===== src/rtl/axis_pool_pkg.sv =====
// Shared types and helpers for the 2x2 max-pool / ReLU stream stage.
// State encoding is {row parity, column parity} of the beat about to be accepted.
package axis_pool_pkg;

    typedef enum logic [1:0] {
        E0 = 2'b00,
        E1 = 2'b01,
        O0 = 2'b10,
        O1 = 2'b11
    } pool_state_t;

    localparam int unsigned MAX_W = 64;

    function automatic int unsigned idx_width(input int unsigned n);
        return (n <= 2) ? 1 : $clog2(n);
    endfunction

    function automatic logic signed [MAX_W-1:0] max2(input logic signed [MAX_W-1:0] a,
                                                     input logic signed [MAX_W-1:0] b);
        return (a > b) ? a : b;
    endfunction

endpackage


===== src/rtl/pool_line_buffer.sv =====
// One-row buffer of even-row pair maxima; synchronous write, synchronous read
// whose output register only changes on a read enable.
module pool_line_buffer
    import axis_pool_pkg::*;
#(
    parameter int unsigned DEPTH = 8,
    parameter int unsigned WIDTH = 32,
    parameter int unsigned AW    = idx_width(DEPTH)
) (
    input  logic             clk,
    input  logic             wr_en,
    input  logic [AW-1:0]    wr_addr,
    input  logic [WIDTH-1:0] wr_data,
    input  logic             rd_en,
    input  logic [AW-1:0]    rd_addr,
    output logic [WIDTH-1:0] rd_data
);

    logic [WIDTH-1:0] mem [DEPTH];

    always_ff @(posedge clk) begin
        if (wr_en) mem[wr_addr] <= wr_data;
        if (rd_en) rd_data <= mem[rd_addr];
    end

endmodule


===== src/rtl/axis_relu_maxpool.sv =====
// AXI4-Stream 2x2/stride-2 signed max pooling followed by ReLU over IMG_W x IMG_H frames.
// The output register is the only output storage; input stalls while it is full and not ready.
module axis_relu_maxpool
    import axis_pool_pkg::*;
#(
    parameter int unsigned C_AXIS_TDATA_WIDTH = 32,
    parameter int unsigned IMG_W              = 16,
    parameter int unsigned IMG_H              = 16
) (
    input  logic                              s00_axis_aclk,
    input  logic                              s00_axis_aresetn,
    input  logic [C_AXIS_TDATA_WIDTH-1:0]     s00_axis_tdata,
    input  logic [(C_AXIS_TDATA_WIDTH/8)-1:0] s00_axis_tstrb,
    input  logic                              s00_axis_tvalid,
    output logic                              s00_axis_tready,
    input  logic                              s00_axis_tlast,
    output logic [C_AXIS_TDATA_WIDTH-1:0]     m00_axis_tdata,
    output logic [(C_AXIS_TDATA_WIDTH/8)-1:0] m00_axis_tstrb,
    output logic                              m00_axis_tvalid,
    input  logic                              m00_axis_tready,
    output logic                              m00_axis_tlast,
    output logic                              frame_err
);

    localparam int unsigned W  = C_AXIS_TDATA_WIDTH;
    localparam int unsigned CW = idx_width(IMG_W);
    localparam int unsigned RW = idx_width(IMG_H);
    localparam int unsigned AW = idx_width(IMG_W / 2);

    logic                    aresetn_q;
    logic [CW-1:0]           col;
    logic [RW-1:0]           row;
    pool_state_t             state;
    logic [W-1:0]            pair;
    logic [W-1:0]            lb_rdata;
    logic [W-1:0]            lb_wdata;
    logic [AW-1:0]           lb_addr;
    logic                    accept;
    logic                    col_end;
    logic                    frame_end;
    logic signed [MAX_W-1:0] v;
    logic [W-1:0]            relu_v;
    logic                    unused_tstrb;

    assign unused_tstrb    = ^s00_axis_tstrb;
    assign m00_axis_tstrb  = '1;
    assign s00_axis_tready = aresetn_q & (~m00_axis_tvalid | m00_axis_tready);
    assign accept          = s00_axis_tvalid & s00_axis_tready;
    assign col_end         = (col == CW'(IMG_W - 1));
    assign frame_end       = col_end && (row == RW'(IMG_H - 1));
    assign lb_addr         = AW'(col >> 1);

    always_comb begin
        lb_wdata = W'(max2(MAX_W'($signed(pair)), MAX_W'($signed(s00_axis_tdata))));
        v        = max2(MAX_W'($signed(lb_rdata)),
                        max2(MAX_W'($signed(pair)), MAX_W'($signed(s00_axis_tdata))));
        relu_v   = v[MAX_W-1] ? '0 : W'(v);
    end

    always_ff @(posedge s00_axis_aclk) begin
        aresetn_q <= s00_axis_aresetn;
    end

    // Any tlast/position disagreement flags the frame and re-aligns to the top-left corner.
    always_ff @(posedge s00_axis_aclk) begin
        if (!s00_axis_aresetn) begin
            col       <= '0;
            row       <= '0;
            state     <= E0;
            pair      <= '0;
            frame_err <= 1'b0;
        end else if (accept) begin
            if (state == E0 || state == O0) pair <= s00_axis_tdata;
            if (s00_axis_tlast != frame_end) frame_err <= 1'b1;
            if (frame_end || s00_axis_tlast) begin
                col   <= '0;
                row   <= '0;
                state <= E0;
            end else begin
                if (col_end) begin
                    col <= '0;
                    row <= row + RW'(1);
                end else begin
                    col <= col + CW'(1);
                end
                unique case (state)
                    E0: state <= E1;
                    E1: state <= col_end ? O0 : E0;
                    O0: state <= O1;
                    O1: state <= col_end ? E0 : O0;
                endcase
            end
        end
    end

    always_ff @(posedge s00_axis_aclk) begin
        if (!s00_axis_aresetn) begin
            m00_axis_tvalid <= 1'b0;
            m00_axis_tlast  <= 1'b0;
            m00_axis_tdata  <= '0;
        end else if (accept && state == O1) begin
            m00_axis_tvalid <= 1'b1;
            m00_axis_tlast  <= frame_end;
            m00_axis_tdata  <= relu_v;
        end else if (m00_axis_tready) begin
            m00_axis_tvalid <= 1'b0;
            m00_axis_tlast  <= 1'b0;
        end
    end

    pool_line_buffer #(
        .DEPTH (IMG_W / 2),
        .WIDTH (W),
        .AW    (AW)
    ) u_line_buffer (
        .clk     (s00_axis_aclk),
        .wr_en   (accept && state == E1),
        .wr_addr (lb_addr),
        .wr_data (lb_wdata),
        .rd_en   (accept && state == O0),
        .rd_addr (lb_addr),
        .rd_data (lb_rdata)
    );

endmodule

===== config.mk =====
export PLATFORM = asap7
export DESIGN_NAME = axis_relu_maxpool
export DESIGN_NICKNAME = d
export VERILOG_FILES = /design/src/rtl/axis_pool_pkg.sv /design/src/rtl/pool_line_buffer.sv /design/src/rtl/axis_relu_maxpool.sv
export SDC_FILE = /design/constraint.sdc
export NUM_CORES = 1
export LEC_CHECK = 0
export BUFFER_PORTS_ARGS = -buffer_cell BUFx4_ASAP7_75t_R
export CORE_UTILIZATION = 30
export CORNER = BC
export DETAILED_ROUTE_END_ITERATION = 10
export PLACE_DENSITY = 0.5
export SYNTH_ARGS = -nofsm -noshare
export SYNTH_HDL_FRONTEND = slang
export SYNTH_SLANG_ARGS = --single-unit

===== constraint.sdc =====
# times in ps, capacitances in fF
create_clock -name s00_axis_aclk -period 570 [get_ports s00_axis_aclk]
set_input_delay 57 -clock s00_axis_aclk [delete_from_list [all_inputs] [get_ports s00_axis_aclk]]
set_output_delay 57 -clock s00_axis_aclk [all_outputs]
set_load 10 [all_outputs]

===== asap7_excerpts/config.mk =====
# From asap7/config.mk (excerpt)
# A value set with ?= is a default, which the design's own settings replace.
export DONT_USE_CELLS          = *x1p*_ASAP7* *xp*_ASAP7*
export DONT_USE_CELLS          += SDF* ICG*
export PLACE_DENSITY ?= 0.60
export MIN_ROUTING_LAYER       ?= M2
export MIN_CLK_ROUTING_LAYER   ?= M4
export MAX_ROUTING_LAYER       ?= M7

===== asap7_excerpts/tech.lef =====
# From asap7/lef/asap7_tech_1x_201209.lef (excerpt)
LAYER M1
  TYPE ROUTING ;
  DIRECTION VERTICAL ;
  PITCH 0.036 ;
  WIDTH 0.018 ;
END M1
LAYER M2
  TYPE ROUTING ;
  DIRECTION HORIZONTAL ;
  WIDTH 0.018 ;
  PITCH 0.045 0.036 ;
END M2
LAYER M3
  TYPE ROUTING ;
  DIRECTION VERTICAL ;
  PITCH 0.036 ;
  WIDTH 0.018 ;
END M3
LAYER M4
  TYPE ROUTING ;
  DIRECTION HORIZONTAL ;
  PITCH 0.048 ;
  WIDTH 0.024 ;
END M4
LAYER M5
  TYPE ROUTING ;
  DIRECTION VERTICAL ;
  PITCH 0.048 ;
  WIDTH 0.024 ;
END M5
LAYER M6
  TYPE ROUTING ;
  DIRECTION HORIZONTAL ;
  PITCH 0.064 ;
  WIDTH 0.032 ;
END M6
LAYER M7
  TYPE ROUTING ;
  DIRECTION VERTICAL ;
  PITCH 0.064 ;
  WIDTH 0.032 ;
  TYPE ROUTING ;
  DIRECTION VERTICAL ;
END M7
# From asap7/lef/asap7sc7p5t_28_R_1x_220121a.lef (excerpt)
SITE asap7sc7p5t
  CLASS CORE ;
  SIZE 0.054 BY 0.270 ;
END asap7sc7p5t

===== asap7_excerpts/setRC.tcl =====
# From asap7/setRC.tcl (excerpt)
# Resistance in kohm and capacitance in fF, per um of wire. Final timing uses extracted values instead.
set_layer_rc -layer M2 -resistance 4.62311E-02 -capacitance 1.84542E-01
set_layer_rc -layer M3 -resistance 3.63251E-02 -capacitance 1.53955E-01
set_layer_rc -layer M4 -resistance 2.03083E-02 -capacitance 1.89434E-01
set_layer_rc -layer M5 -resistance 1.93005E-02 -capacitance 1.71593E-01
set_layer_rc -layer M6 -resistance 1.18619E-02 -capacitance 1.76146E-01
set_layer_rc -layer M7 -resistance 1.25311E-02 -capacitance 1.47030E-01
set_wire_rc -signal -resistance 3.23151E-02 -capacitance 1.73323E-01
set_wire_rc -clock -resistance 5.13971E-02 -capacitance 1.44549E-01

===== asap7_excerpts/cells.lib =====
/* An excerpt, not the whole library; the values are those that the flow read. It holds, for a
   selection of cell families, the type with the most instances after synthesis of run 1. It also
   covers part of the worst setup path after layout of run 1. Delay tables are given for some arcs
   of that path, cut to the rows and columns near its slews and loads. Where several tables fit an
   arc's edges, the slowest sets its delay; tables that set no delay on this path are left out. The
   other tables are samples, cut to their first index points. Units and nominal conditions, the same
   in each file, are given once. Everything else is left out. */
/* asap7/lib/NLDM/asap7sc7p5t_AO_RVT_FF_nldm_211120.lib.gz */
library (asap7sc7p5t_AO_RVT_FF_nldm_211120) {
  delay_model : table_lookup;
  capacitive_load_unit (1,ff);
  leakage_power_unit : "1pW";
  time_unit : "1ps";
  voltage_unit : "1V";
  input_threshold_pct_fall : 50;
  input_threshold_pct_rise : 50;
  nom_temperature : 0;
  nom_voltage : 0.77;
  output_threshold_pct_fall : 50;
  output_threshold_pct_rise : 50;
  slew_lower_threshold_pct_fall : 10;
  slew_lower_threshold_pct_rise : 10;
  slew_upper_threshold_pct_fall : 90;
  slew_upper_threshold_pct_rise : 90;
  operating_conditions (PVT_0P77V_0C) {
    process : 1;
    temperature : 0;
    voltage : 0.77;
  }
  lu_table_template (delay_template_7x7_x1) {
    variable_1 : input_net_transition;
    variable_2 : total_output_net_capacitance;
  }
  power_lut_template (power_template_7x7_x1) {
    variable_1 : input_transition_time;
    variable_2 : total_output_net_capacitance;
  }
  cell (AO21x1_ASAP7_75t_R) {
    area : 0.08748;
    leakage_power () {
      value : 82.0151;
    }
    pin (Y) {
      direction : output;
      function : "(A1 * A2) + (B)";
      internal_power () {
        related_pin : "B";
        when : "(!A1 * !A2)";
        rise_power (power_template_7x7_x1) {
          index_1 ("5, 10");
          index_2 ("0.72, 1.44");
          values ( \
            "0.124563, 0.130423", \
            "0.118582, 0.123404" \
          );
        }
      }
    }
    pin (A1) {
      direction : input;
      capacitance : 0.620008;
    }
    pin (A2) {
      direction : input;
      capacitance : 0.634173;
    }
    pin (B) {
      direction : input;
      capacitance : 0.634463;
    }
  }
  cell (AO221x1_ASAP7_75t_R) {
    area : 0.1458;
    pin (Y) {
      direction : output;
      function : "(A1 * A2) + (B1 * B2) + (C)";
      timing () {
        related_pin : "C";
        timing_sense : positive_unate;
        timing_type : combinational;
        when : "(A1 * !A2 * !B1 * !B2)";
        cell_rise (delay_template_7x7_x1) {
          index_1 ("10, 20");
          index_2 ("0.72, 1.44");
          values ( \
            "15.1117, 17.3482", \
            "17.8943, 20.1265" \
          );
        }
      }
    }
    pin (A1) {
      direction : input;
      capacitance : 0.524398;
    }
    pin (A2) {
      direction : input;
      capacitance : 0.490212;
    }
    pin (B1) {
      direction : input;
      capacitance : 0.570435;
    }
    pin (B2) {
      direction : input;
      capacitance : 0.537586;
    }
    pin (C) {
      direction : input;
      capacitance : 0.534412;
    }
  }
}
/* asap7/lib/NLDM/asap7sc7p5t_INVBUF_RVT_FF_nldm_220122.lib.gz */
library (asap7sc7p5t_INVBUF_RVT_FF_nldm_211120) {
  lu_table_template (delay_template_7x7_x1) {
    variable_1 : input_net_transition;
    variable_2 : total_output_net_capacitance;
  }
  cell (BUFx6f_ASAP7_75t_R) {
    area : 0.1458;
    pin (Y) {
      direction : output;
      function : "A";
      timing () {
        related_pin : "A";
        timing_sense : positive_unate;
        timing_type : combinational;
        cell_fall (delay_template_7x7_x1) {
          index_1 ("20, 40, 80");
          index_2 ("23.04, 46.08");
          values ( \
            "25.6444, 34.9128", \
            "30.38, 39.6808", \
            "37.1106, 46.4456" \
          );
        }
      }
    }
    pin (A) {
      direction : input;
      capacitance : 1.33316;
    }
  }
  cell (INVx1_ASAP7_75t_R) {
    area : 0.04374;
    leakage_power () {
      value : 32.6162;
    }
    pin (Y) {
      direction : output;
      function : "!A";
    }
    pin (A) {
      direction : input;
      capacitance : 0.683716;
    }
  }
}
/* asap7/lib/NLDM/asap7sc7p5t_SIMPLE_RVT_FF_nldm_211120.lib.gz */
library (asap7sc7p5t_SIMPLE_RVT_FF_nldm_250407) {
  lu_table_template (delay_template_7x7) {
    variable_1 : input_net_transition;
    variable_2 : total_output_net_capacitance;
  }
  cell (AND4x1_ASAP7_75t_R) {
    area : 0.10206;
    pin (Y) {
      direction : output;
      function : "(A * B * C * D)";
      timing () {
        related_pin : "D";
        timing_sense : positive_unate;
        timing_type : combinational;
        cell_rise (delay_template_7x7) {
          index_1 ("80, 160");
          index_2 ("0.72, 1.44");
          values ( \
            "26.7493, 29.7651", \
            "29.9204, 33.1069" \
          );
        }
      }
    }
    pin (A) {
      direction : input;
      capacitance : 0.65759;
    }
    pin (B) {
      direction : input;
      capacitance : 0.613859;
    }
    pin (C) {
      direction : input;
      capacitance : 0.612111;
    }
    pin (D) {
      direction : input;
      capacitance : 0.630056;
    }
  }
  cell (XNOR2x2_ASAP7_75t_R) {
    area : 0.16038;
    pin (Y) {
      direction : output;
      function : "(A * B) + (!A * !B)";
      timing () {
        related_pin : "B";
        timing_sense : non_unate;
        timing_type : combinational;
        cell_rise (delay_template_7x7) {
          index_1 ("10, 20");
          index_2 ("1.44, 2.88");
          values ( \
            "21.748, 24.0141", \
            "24.3823, 26.647" \
          );
        }
      }
    }
    pin (A) {
      direction : input;
      capacitance : 1.08224;
    }
    pin (B) {
      direction : input;
      capacitance : 1.01434;
    }
  }
}
/* asap7/lib/NLDM/asap7sc7p5t_SEQ_RVT_FF_nldm_220123.lib */
library (asap7sc7p5t_SEQ_RVT_FF_nldm_220123) {
  lu_table_template (delay_template_7x7) {
    variable_1 : input_net_transition;
    variable_2 : total_output_net_capacitance;
  }
  power_lut_template (passive_power_template_7x1) {
    variable_1 : input_transition_time;
  }
  cell (DFFHQNx1_ASAP7_75t_R) {
    area : 0.2916;
    leakage_power () {
      value : 150.698;
    }
    pin (QN) {
      direction : output;
      function : "IQN";
      timing () {
        related_pin : "CLK";
        timing_sense : non_unate;
        timing_type : rising_edge;
        cell_rise (delay_template_7x7) {
          index_1 ("10, 20");
          index_2 ("2.88, 5.76, 11.52");
          values ( \
            "44.0722, 53.2093, 69.1807", \
            "46.6707, 55.7888, 71.7458" \
          );
        }
      }
    }
    pin (CLK) {
      direction : input;
      capacitance : 0.52201;
      internal_power () {
        when : "(!D * !QN)";
        fall_power (passive_power_template_7x1) {
          index_1 ("5, 10");
          values ( \
            "0.729938, 0.724046" \
          );
        }
      }
    }
    pin (D) {
      direction : input;
      capacitance : 0.62135;
    }
    ff (IQN,IQNN) {
      clocked_on : "CLK";
      next_state : "!D";
    }
  }
}

==> The excerpt's cells in the synthesized netlist of run 1 <==
{ "synth_cell_usage": {"columns": ["cell", "count", "total_area_um2"], "rows": [
  ["AO21x1", 391, 34.205],
  ["DFFHQNx1", 365, 106.434],
  ["INVx1", 248, 10.848],
  ["AO221x1", 36, 5.249],
  ["AND4x1", 36, 3.674],
  ["XNOR2x2", 30, 4.811],
  ["BUFx6f", 3, 0.437],
  ["types not in the excerpt (36)", 1127, 112.558],
  ["all cells", 2236, 278.216]
]} }

==> Slew, load and delay along the final worst setup path of run 1 <==
With extracted wires. A load is pins plus wire; the timer also models wire resistance, so a delay can differ from the table's value at that load.
{ "layout_path_start": {"kind": "reg2reg", "launch_clock_arrival_ps": 69.2} }
{ "layout_arcs": {"columns": ["cell", "pins", "edges", "input_wire_delay_ps", "input_transition_ps", "load_cap_fF", "cell_delay_ps", "t_out_ps"], "rows": [
  ["DFFHQNx1", "CLK to QN", "rise to rise", 0.0, 14.6, 3.41, 46.8, 115.9],
  ["XOR2x2", "B to Y", "rise to rise", 0.3, 29.4, 0.88, 29.4, 145.7],
  ["AND4x1", "A to Y", "rise to rise", 0.1, 7.5, 1.24, 21.7, 167.4],
  ["OA211x2", "B to Y", "rise to rise", 0.1, 13.5, 2.77, 24.3, 191.8],
  ["AO221x1", "A1 to Y", "rise to rise", 0.1, 14.5, 0.67, 22.4, 214.3],
  ["AO21x2", "A2 to Y", "rise to rise", 0.0, 9.2, 18.28, 37.0, 251.4],
  ["OAI21x1", "A2 to Y", "rise to fall", 5.8, 65.0, 2.19, 16.4, 273.5],
  ["BUFx6f", "A to Y", "fall to fall", 0.1, 24.0, 36.52, 25.4, 299.0],
  ["AO21x1", "A2 to Y", "fall to fall", 15.5, 60.3, 2.50, 28.8, 343.4],
  ["XNOR2x2", "B to Y", "fall to rise", 0.5, 17.2, 2.26, 24.8, 368.8],
  ["AND5x1", "C to Y", "rise to rise", 0.3, 11.6, 1.47, 31.2, 400.2],
  ["AND5x1", "B to Y", "rise to rise", 0.3, 16.3, 2.96, 34.7, 435.3],
  ["OA211x2", "B to Y", "rise to rise", 0.7, 25.3, 2.03, 25.2, 461.2],
  ["AO22x2", "B2 to Y", "rise to rise", 0.1, 12.4, 29.15, 52.7, 514.0],
  ["AND4x1", "D to Y", "rise to rise", 8.5, 100.9, 0.92, 28.4, 550.9],
  ["AO221x1", "C to Y", "rise to rise", 0.1, 13.9, 0.79, 16.4, 567.4]
]} }
{ "layout_capture": {"arrival_ps": 567.5, "required_ps": 629.6, "slack_ps": 62.1} }

==> impl_metrics.ini, run 1 <==
[power]
total_power_uw = 2290
clock_power_share_pct = 31.6
p_sw_share_pct = 27.2
power_frac_seq_pct = 47.6
p_int_uw = 1660
combPwrFrac_pct = 20.8
leakage_uw = 0.197
switchingPower_uw = 623
powerDensity_nw_per_um2 = 7840
irDropWorstVdd_uv = 2460

[layout]
final_cells = 2476
syn_to_final_growth_pct = 4.90
seqCellArea_sq_um = 106
nets = 2223
multi_input_area_sq_um = 146
layout-drive-gt1-share_pct = 31.6
diodes = 0
fill_cells = 4163

[cts]
post-cts-setup-buffer-count = 0
cts_hold_buf = 0
cts_tree = built
cts_buffer_depth = 3
clock-root-buffer = BUFx8
cts_buffers = 20
cts_resized = 0
clock-sinks = 365
clock_latency_ps = 72
htreeDepth = 1
clk_pin_slew_ps = 15

[yosys]
synth_area_leader_cell = DFFHQNx1
ys_types = 43
synth_top_flop_cell = DFFHQNx1
synth_top_area_share_pct = 38.3
avgSynthCellArea_sq_um = 0.124
seq_area_frac_synth_pct = 38.3
synth_area_leaders = DFFHQNx1 (38%), AO21x1 (12%), OA211x2 (8.8%)
yosysMostFrequentCell = AO21x1
ys_ff_latch = 365
synthCells = 2236
synth_area_sq_um = 278
ys_top_cells_by_count = AO21x1 (391), DFFHQNx1 (365), INVx1 (248)
synthArstFlopShare_pct = 0
ys.warnings.count = 1

[critical_path]
cp-start-kind = register
cp.buffers_inverters = 1
cp.arrival_ps = 567
cpMaxStageDelayCell = AO22x2
critPathTopFamily = compound AO/OA/AOI/OAI gates
crit_chain = XOR2x2, AND4x1, OA211x2, AO221x1, AO21x2, OAI21x1, BUFx6f, AO21x1, XNOR2x2, AND5x1, AND5x1, OA211x2, AO22x2, AND4x1, AO221x1
required_ps = 630
critPathMaxFanout = 38
reg2reg_slack_ps = 62
critPathMaxStageDelay_ps = 53
end_kind = register
critPathKind = reg -> reg

[die]
core_region_area_sq_um = 919
pin_count = 81
fp.dieArea_sq_um = 1050
start_util_pct = 30.3
fp-row-count = 112
die_h_um = 32.5
die_w_um = 32.5

[detailed_routing]
first_pass_iters = 4
wl_m3_mm = 3.17
drc = 0
dr_wl_m4_um = 421
routed_wl_mm = 6.65
drtIter0Drc = 492
via_count = 19316
wl_per_cell_um = 2.69
drtAntennaViolNets = 0
m2Wirelength_mm = 2.97
viasPerCell = 7.80
top_layer_used = M5

[global_routing]
grt_max_degree = 133
grt_pass1_wl_mm = 9.90
grt_pass1_vias = 17043
grtUsageTotal_pct = 7.41
grt-ovfl-total = 0

[sta]
max_freq_ghz = 1.97
finalSetupViolCount = 0
fin_setup_tns_ps = 0
skew_ps = 8.15
rsz0062_at_grt = false
period_minus_slack_ps = 508
hold_violations = 0
worst_pin_slew_ps = 234
max_slew_margin_pct = 26.7
period_share_pct = 89.1
maxSlewViolCount = 0

[placement]
place_congestion = 0.561
port_buffers = 71
dp_cells = 2440
post-dp-hpwl_mm = 4.20

[run_status]
outcome = finished clean

[job]
maxCapViolations = 0

[hold_path]
hold_class = in -> reg
-- kinds of logic (layout without fill, tap and decap cells) --
family,count (synthesis),count (layout),share of synthesized area (%)
buffers and inverters,443,399,9.12
DFF,365,365,38.3
other,2,5,0.0314
and+or+nand+nor,581,581,18.7
adders and majority gates,17,17,0.802
xor gates and xnor gates,46,46,2.69
AOI/OAI and AO/OA,782,782,30.4
-- area by class of cell --
| type | count | area share (%) |
|---|---|---|
| inverters | 248 | 3.72 |
| well taps | 281 | 2.81 |
| clock buffers | 32 | 2.64 |
| clock inverters | 3 | 0.0849 |
| multi-input cells | 1426 | 50.2 |
| repair buffers | 116 | 4.03 |
| flip-flops and latches | 365 | 36.5 |
| tie cells | 5 | 0.0749 |
-- worst paths after layout --
kind | start | end | depth (start not counted)
setup / recovery | pair[22]$_SDFFE_PN0P_ | m00_axis_tdata[6]$_SDFFE_PN0P_ | 15
hold / removal | s00_axis_tdata[2] | pair[2]$_SDFFE_PN0P_ | 2
setup reg to reg | pair[22]$_SDFFE_PN0P_ | m00_axis_tdata[6]$_SDFFE_PN0P_ | 15
hold reg to reg | row[3]$_SDFFE_PN0P_ | row[3]$_SDFFE_PN0P_ | 1
-- routing by layer --
metal  track usage, %  up-vias
M7                  0        -
M1                  -     7445
M6                  0        0
M2               19.1    10940
M3               14.9      840
M5              0.755        0
M4               1.17       91
-- stage by stage --
stage          cell area, sq um  hold slack [ps]  utilization [%]  setup WS [ps]
2_1_floorplan               278             34.6                -            132
3_3_place_gp                284             36.2             30.8           47.7
3_5_place_dp                284             36.3             30.8           47.5
4_1_cts                     292             8.28             31.7           73.9
5_1_grt                     292             9.25             31.7           49.5
6_report                    292             13.0             31.7           62.1
-- power by group through the flow --
stage | sequential (uW) | clock (uW) | combinational (uW)
global placement | 1120 | 0 | 472
finish | 1090 | 723 | 475
detailed placement | 1120 | 0 | 474
CTS | 1090 | 734 | 476
floorplan | 1120 | 0 | 424
global route | 1090 | 760 | 498
-- cell usage in the layout (no fill, tap or decap), types with 4 or more instances in the layout --
cell	Yosys	final
AO21x1	391	391
DFFHQNx1	365	363
INVx1	248	247
OA211x2	210	210
NOR2x1	204	204
AND2x2	181	181
NAND2x1	86	86
BUFx4	0	71
OAI21x1	41	41
OA21x2	38	38
BUFx3	6	38
AO221x1	36	36
AND4x1	36	36
XNOR2x2	30	30
AO211x2	24	24
BUFx16f	0	19
AND3x1	22	18
MAJx2	17	17
OR2x2	16	16
OR4x1	13	13
OR3x1	11	11
AOI21x1	10	10
XOR2x2	8	8
XNOR2x1	7	7
AND5x1	6	6
AOI22x1	6	6
BUFx6f	3	6
OA22x2	5	5
OAI22x1	5	5
BUFx2	186	5
AND3x2	0	4
AOI211x1	4	4
TIEHIx1	1	4
-- state kept, by name, summed over array words and instances, names as in the netlist --
signal,count
aresetn_q,1
row,4
u_line_buffer.mem,256
state,2
u_line_buffer.rd_data,32
pair,32
frame_err,1
col,4
m00_axis_tvalid,1
m00_axis_tdata,31
m00_axis_tlast,1
(Power assumes the default switching activity.)
==> run 2: changes to the inputs <==
- clock period: 570 -> 630 ps (I/O delays scaled with it)
==> run 2 against run 1 <==
  * First-iteration DRC count decreased by 6.9%
  * Worst setup slack improved by 12 ps
  * Via count is 0.17% higher
  * Non-clock buffer count is 20 lower
  * Critical path depth unchanged
  * Register-to-register slack improved by 12 ps
  * Clock power down 4.8%
  * Power fell by 8.5%
  * Sequential power is 9.6% lower
  * Utilization decreased by 0.14 points
  * Cell area decreased by 0.43%
  * Largest cell class unchanged
  * Largest power group unchanged
  * Highest routed layer unchanged
==> impl_metrics.ini, run 2 (synthesis gave the netlist of run 1 again) <==
[run_status]
outcome = finished clean

[layout]
most-common-layout-cells = AO21x1 (391), DFFHQNx1 (363), INVx1 (247)
reg_top3 = u_line_buffer.mem: 256 flops, pair: 32 flops, u_line_buffer.rd_data: 32 flops
layout-drive-gt1-share_pct = 31.0
final_cells = 2457
syn_to_final_growth_pct = 4.45
diodes = 0
nets = 2203
layout_commonest_cell = AO21x1
fill_cells = 4250
largest_reg_flops = 256
regMostFlops = u_line_buffer.mem
final_cell_area_sq_um = 291

[power]
powerDensity_nw_per_um2 = 7210
switchingPower_uw = 565
irDropWorstVdd_uv = 2640
clock_power_share_pct = 32.8
p_sw_share_pct = 27.0
power_frac_seq_pct = 47.0
leakage_uw = 0.195
combPwrFrac_pct = 20.1
p_int_uw = 1530

[sta]
setup_slack_ps = 74.4
worst_pin_slew_ps = 229
finalSetupViolCount = 0
skew_ps = 9.43
worst_hold_slack_ps = 17.9
maxSlewViolCount = 0
max_freq_ghz = 1.80
rsz0062_at_grt = false
period_share_pct = 88.2
fin_setup_tns_ps = 0
max_slew_margin_pct = 28.4
hold_violations = 0
period_minus_slack_ps = 556

[placement]
dp_slack_ps = 54.8
place_congestion = 0.551
post-dp-hpwl_mm = 4.24
placed_area_sq_um = 282
port_buffers = 71
dp_cells = 2421

[critical_path]
critPathKind = reg -> reg
cp-start-kind = register
cpMaxStageDelayCell = AO22x2
cp.arrival_ps = 614
required_ps = 689
critPathMaxFanout = 31
end_kind = register
critPathMaxStageDelay_ps = 54
crit_chain = XOR2x2, AND5x1, AND3x4, AND3x1, AOI22x1, OAI21x1, BUFx3, AO21x1, XNOR2x2, AND5x1, AND5x1, OA211x2, AO22x2, AND4x1, AO221x1
worst_path_most_repeated_cell = AND5x1

[global_routing]
grt-ovfl-total = 0
grt_max_degree = 76
grt_pass1_vias = 17254
grt_pass1_wl_mm = 9.97
grtUsageTotal_pct = 7.55

[cts]
post-cts-setup-buffer-count = 0
cts_tree = built
cts_buffer_depth = 3
htreeDepth = 1
clock-root-buffer = BUFx8
clock_latency_ps = 72
clock-sinks = 365
cts_buffers = 20
cts_hold_buf = 0
cts_resized = 0
clk_pin_slew_ps = 14

[die]
core_region_area_sq_um = 919
die_h_um = 32.5
start_util_pct = 30.3
fp-row-count = 112
die_w_um = 32.5
pin_count = 81
fp.dieArea_sq_um = 1050

[detailed_routing]
first_pass_iters = 4
wl_m3_mm = 3.28
via_count = 19349
viasPerCell = 7.88
drtAntennaViolNets = 0
drc = 0
routed_wl_mm = 6.81
dr_wl_m4_um = 420
m2Wirelength_mm = 2.99
wl_per_cell_um = 2.77
drtIter0Drc = 458

[job]
maxCapViolations = 0

[hold_path]
hold_class = in -> reg
[run 2: final cells by class]
type	instances	area, sq um	area share, %
Clock inverter	4	0.292	0.100
Timing Repair Buffer	96	9.84	3.39
Inverter	248	10.9	3.74
Clock buffer	32	8.33	2.86
Multi-Input combinational cell	1426	146	50.4
Tap cell	281	8.19	2.82
Sequential cell	365	106	36.6
Tie cell	5	0.219	0.0753
[run 2: metal layers]
| layer | GRT usage [%] | vias to the layer above | share of wire [%] |
|---|---|---|---|
| M1 | - | 7406 | - |
| M2 | 19.1 | 10939 | 44 |
| M3 | 15.4 | 917 | 48 |
| M4 | 1.07 | 87 | 6.2 |
| M5 | 0.923 | 0 | 1.7 |
| M6 | 0 | 0 | 0 |
| M7 | 0 | - | 0 |
[run 2: power by group through the flow]
| stage | clock network, uW | registers [uW] | logic [uW] |
|---|---|---|---|
| final | 688 | 985 | 422 |
| after global routing | 722 | 986 | 440 |
| after CTS | 700 | 987 | 421 |
| after detailed placement | 0 | 1020 | 420 |
| after global placement | 0 | 1020 | 418 |
| after floorplan | 0 | 1010 | 383 |
[run 2: critical path: cells and delay by family, from the launching register on]
family | cells | cell delay, ps
AOI/OAI and AO/OA | 6 | 200
and+or+nand+nor | 6 | 165
xor gates and xnor gates | 2 | 65
DFF | 1 | 48
buffers and inverters | 1 | 33
[run 2: path summary, 6_finish.rpt]
path	startpoint	endpoint	slack, ps	cells after the start
max	pair[30]$_SDFFE_PN0P_	m00_axis_tdata[7]$_SDFFE_PN0P_	74	15
min	s00_axis_tvalid	state[0]$_SDFFE_PN0P_	18	3
max reg2reg	pair[30]$_SDFFE_PN0P_	m00_axis_tdata[7]$_SDFFE_PN0P_	74	15
min reg2reg	row[3]$_SDFFE_PN0P_	row[3]$_SDFFE_PN0P_	36	1
[run 2: metrics by stage]
stage	total power, uW	utilization [%]
final	2090	31.6
after global routing	2150	31.6
after global placement	1430	30.7
after CTS	2110	31.6
after detailed placement	1440	30.7
after floorplan	1390	-
==> run 3: changes to the inputs <==
- CTS_BUF_LIST: unset -> BUFx16f_ASAP7_75t_R
==> run 3 against run 2 <==
  * First-iteration DRC count down 6.6%
  * Critical endpoint is now m00_axis_tdata[29]$_SDFFE_PN0P_
  * Global-route usage about the same
  * Via count up 0.14%
  * Worst hold slack better by 9.7 ps
==> impl_metrics.ini, run 3 (synthesis gave the netlist of run 1 again) <==
[cts]
cts_buffers = 20
htreeDepth = 1
clock_latency_ps = 63
clk_pin_slew_ps = 14
cts_buffer_depth = 3
clock-root-buffer = BUFx16f
clock-sinks = 365
cts_tree = built
cts_resized = 0
cts_hold_buf = 0
post-cts-setup-buffer-count = 0

[critical_path]
critPathMaxFanout = 31
crit_start = pair[30]$_SDFFE_PN0P_
worst_path_most_repeated_cell = AND5x1
rr_startpoint = pair[30]$_SDFFE_PN0P_
end_kind = register
critPathKind = reg -> reg
reg2reg_slack_ps = 74
cp-start-kind = register
cpMaxStageDelayCell = AO22x2
rr_worst_depth = 15
crit_chain = XOR2x2, AND5x1, AND3x4, AND3x1, AOI22x1, OAI21x1, BUFx3, AO21x1, XNOR2x2, AND5x1, AND5x1, OA211x2, AO22x2, AND4x1, AO221x1
r2r-end = m00_axis_tdata[29]$_SDFFE_PN0P_
required_ps = 681
critPathMaxStageDelay_ps = 54
cp.arrival_ps = 606

[placement]
post-dp-hpwl_mm = 4.24
place_congestion = 0.551
dp_cells = 2421
port_buffers = 71
placed_area_sq_um = 282

[layout]
diodes = 0
layout-drive-gt1-share_pct = 30.9
final_cells = 2457
most-common-layout-cells = AO21x1 (391), DFFHQNx1 (363), INVx1 (250)
regMostFlops = u_line_buffer.mem
syn_to_final_growth_pct = 4.28
reg_top3 = u_line_buffer.mem: 256 flops, pair: 32 flops, u_line_buffer.rd_data: 32 flops
final_cell_area_sq_um = 290
fill_cells = 4254
nets = 2203
largest_reg_flops = 256
layout_commonest_cell = AO21x1

[power]
p_sw_share_pct = 27.6
irDropWorstVdd_uv = 3030
powerDensity_nw_per_um2 = 7130
switchingPower_uw = 570
total_power_uw = 2070
clock_power_share_pct = 32.0
combPwrFrac_pct = 20.4
leakage_uw = 0.195
p_int_uw = 1500
power_frac_seq_pct = 47.6

[sta]
fin_setup_tns_ps = 0
period_share_pct = 88.2
hold_violations = 0
max_slew_margin_pct = 23.7
max_freq_ghz = 1.80
worst_pin_slew_ps = 244
maxSlewViolCount = 0
period_minus_slack_ps = 556
rsz0062_at_grt = false
worst_hold_slack_ps = 27.7
skew_ps = 9.27
finalSetupViolCount = 0

[global_routing]
grt_pass1_wl_mm = 9.98
grt_max_degree = 76
grtUsageTotal_pct = 7.55
grt-ovfl-total = 0
grt_pass1_vias = 17269

[detailed_routing]
drtAntennaViolNets = 0
via_count = 19376
routed_wl_mm = 6.81
viasPerCell = 7.89
drtIter0Drc = 428
first_pass_iters = 4
drc = 0
wl_per_cell_um = 2.77

[run_status]
outcome = finished clean

[die]
start_util_pct = 30.3
fp.dieArea_sq_um = 1050
die_w_um = 32.5
fp-row-count = 112
die_h_um = 32.5
core_region_area_sq_um = 919
pin_count = 81

[hold_path]
hold_depth = 3
hp-start = s00_axis_tvalid
holdPathEnd = state[0]$_SDFFE_PN0P_
hold_class = in -> reg

[job]
maxCapViolations = 0
[run 3: cell types whose count changed in the layout (fill, tap and decap cells not counted), sizes merged]
cell | before | now
BUF | 128 | 119
INV | 252 | 261
[run 3: per-stage QoR]
stage	util (%)	worst slack [ps]
after global placement	30.7	56.4
after CTS	31.6	85.1
after detailed placement	30.7	54.8
final	31.6	74.5
after global routing	31.6	59.3
after floorplan	-	186
[run 3: per-layer routing]
layer  GRT usage [%]  part of all wire (%)  vias up  routed length, um
M7                 0                     0        -                  0
M6                 0                     0        0                  0
M5             0.908                   1.8        0                120
M4              1.07                   6.3       87                431
M3              15.4                    48      920               3260
M2              19.1                    44    10961               2990
M1                 -                     -     7408                  -
[run 3: worst max-delay path: cells and delay by family, from the launching register on]
| family | cells | cell delay (ps) |
|---|---|---|
| AO/OA/AOI/OAI | 6 | 201 |
| XOR/XNOR | 2 | 65 |
| buffers and inverters | 1 | 34 |
| flip-flops | 1 | 48 |
| AND/OR/NAND/NOR | 6 | 165 |
[run 3: worst max path at each step]
| stage | cells after the start | end |
|---|---|---|
| 2_1_floorplan | 18 | m00_axis_tdata[26]$_SDFFE_PN0P_ |
| 3_3_place_gp | 16 | m00_axis_tdata[10]$_SDFFE_PN0P_ |
| 3_5_place_dp | 16 | m00_axis_tdata[10]$_SDFFE_PN0P_ |
| 4_1_cts | 15 | m00_axis_tdata[10]$_SDFFE_PN0P_ |
| 5_1_grt | 15 | m00_axis_tdata[4]$_SDFFE_PN0P_ |
| 6_report | 15 | m00_axis_tdata[29]$_SDFFE_PN0P_ |
[run 3: power groups by stage]
stage                     Sequential [uW]  Combinational, uW  Clock [uW]
final                                 985                421         661
after CTS                             987                421         672
after floorplan                      1010                383           0
after global routing                  987                440         695
after global placement               1020                418           0
after detailed placement             1020                420           0
[run 3: layout make-up]
class | instances | area (sq um) | share of cell area (%)
well taps | 281 | 8.19 | 2.82
tie cells | 5 | 0.219 | 0.0754
repair buffers | 96 | 9.84 | 3.39
flip-flops and latches | 365 | 106 | 36.7
clock buffers | 23 | 7.38 | 2.54
clock inverters | 13 | 0.773 | 0.266
multi-input cells | 1426 | 146 | 50.5
inverters | 248 | 10.9 | 3.74
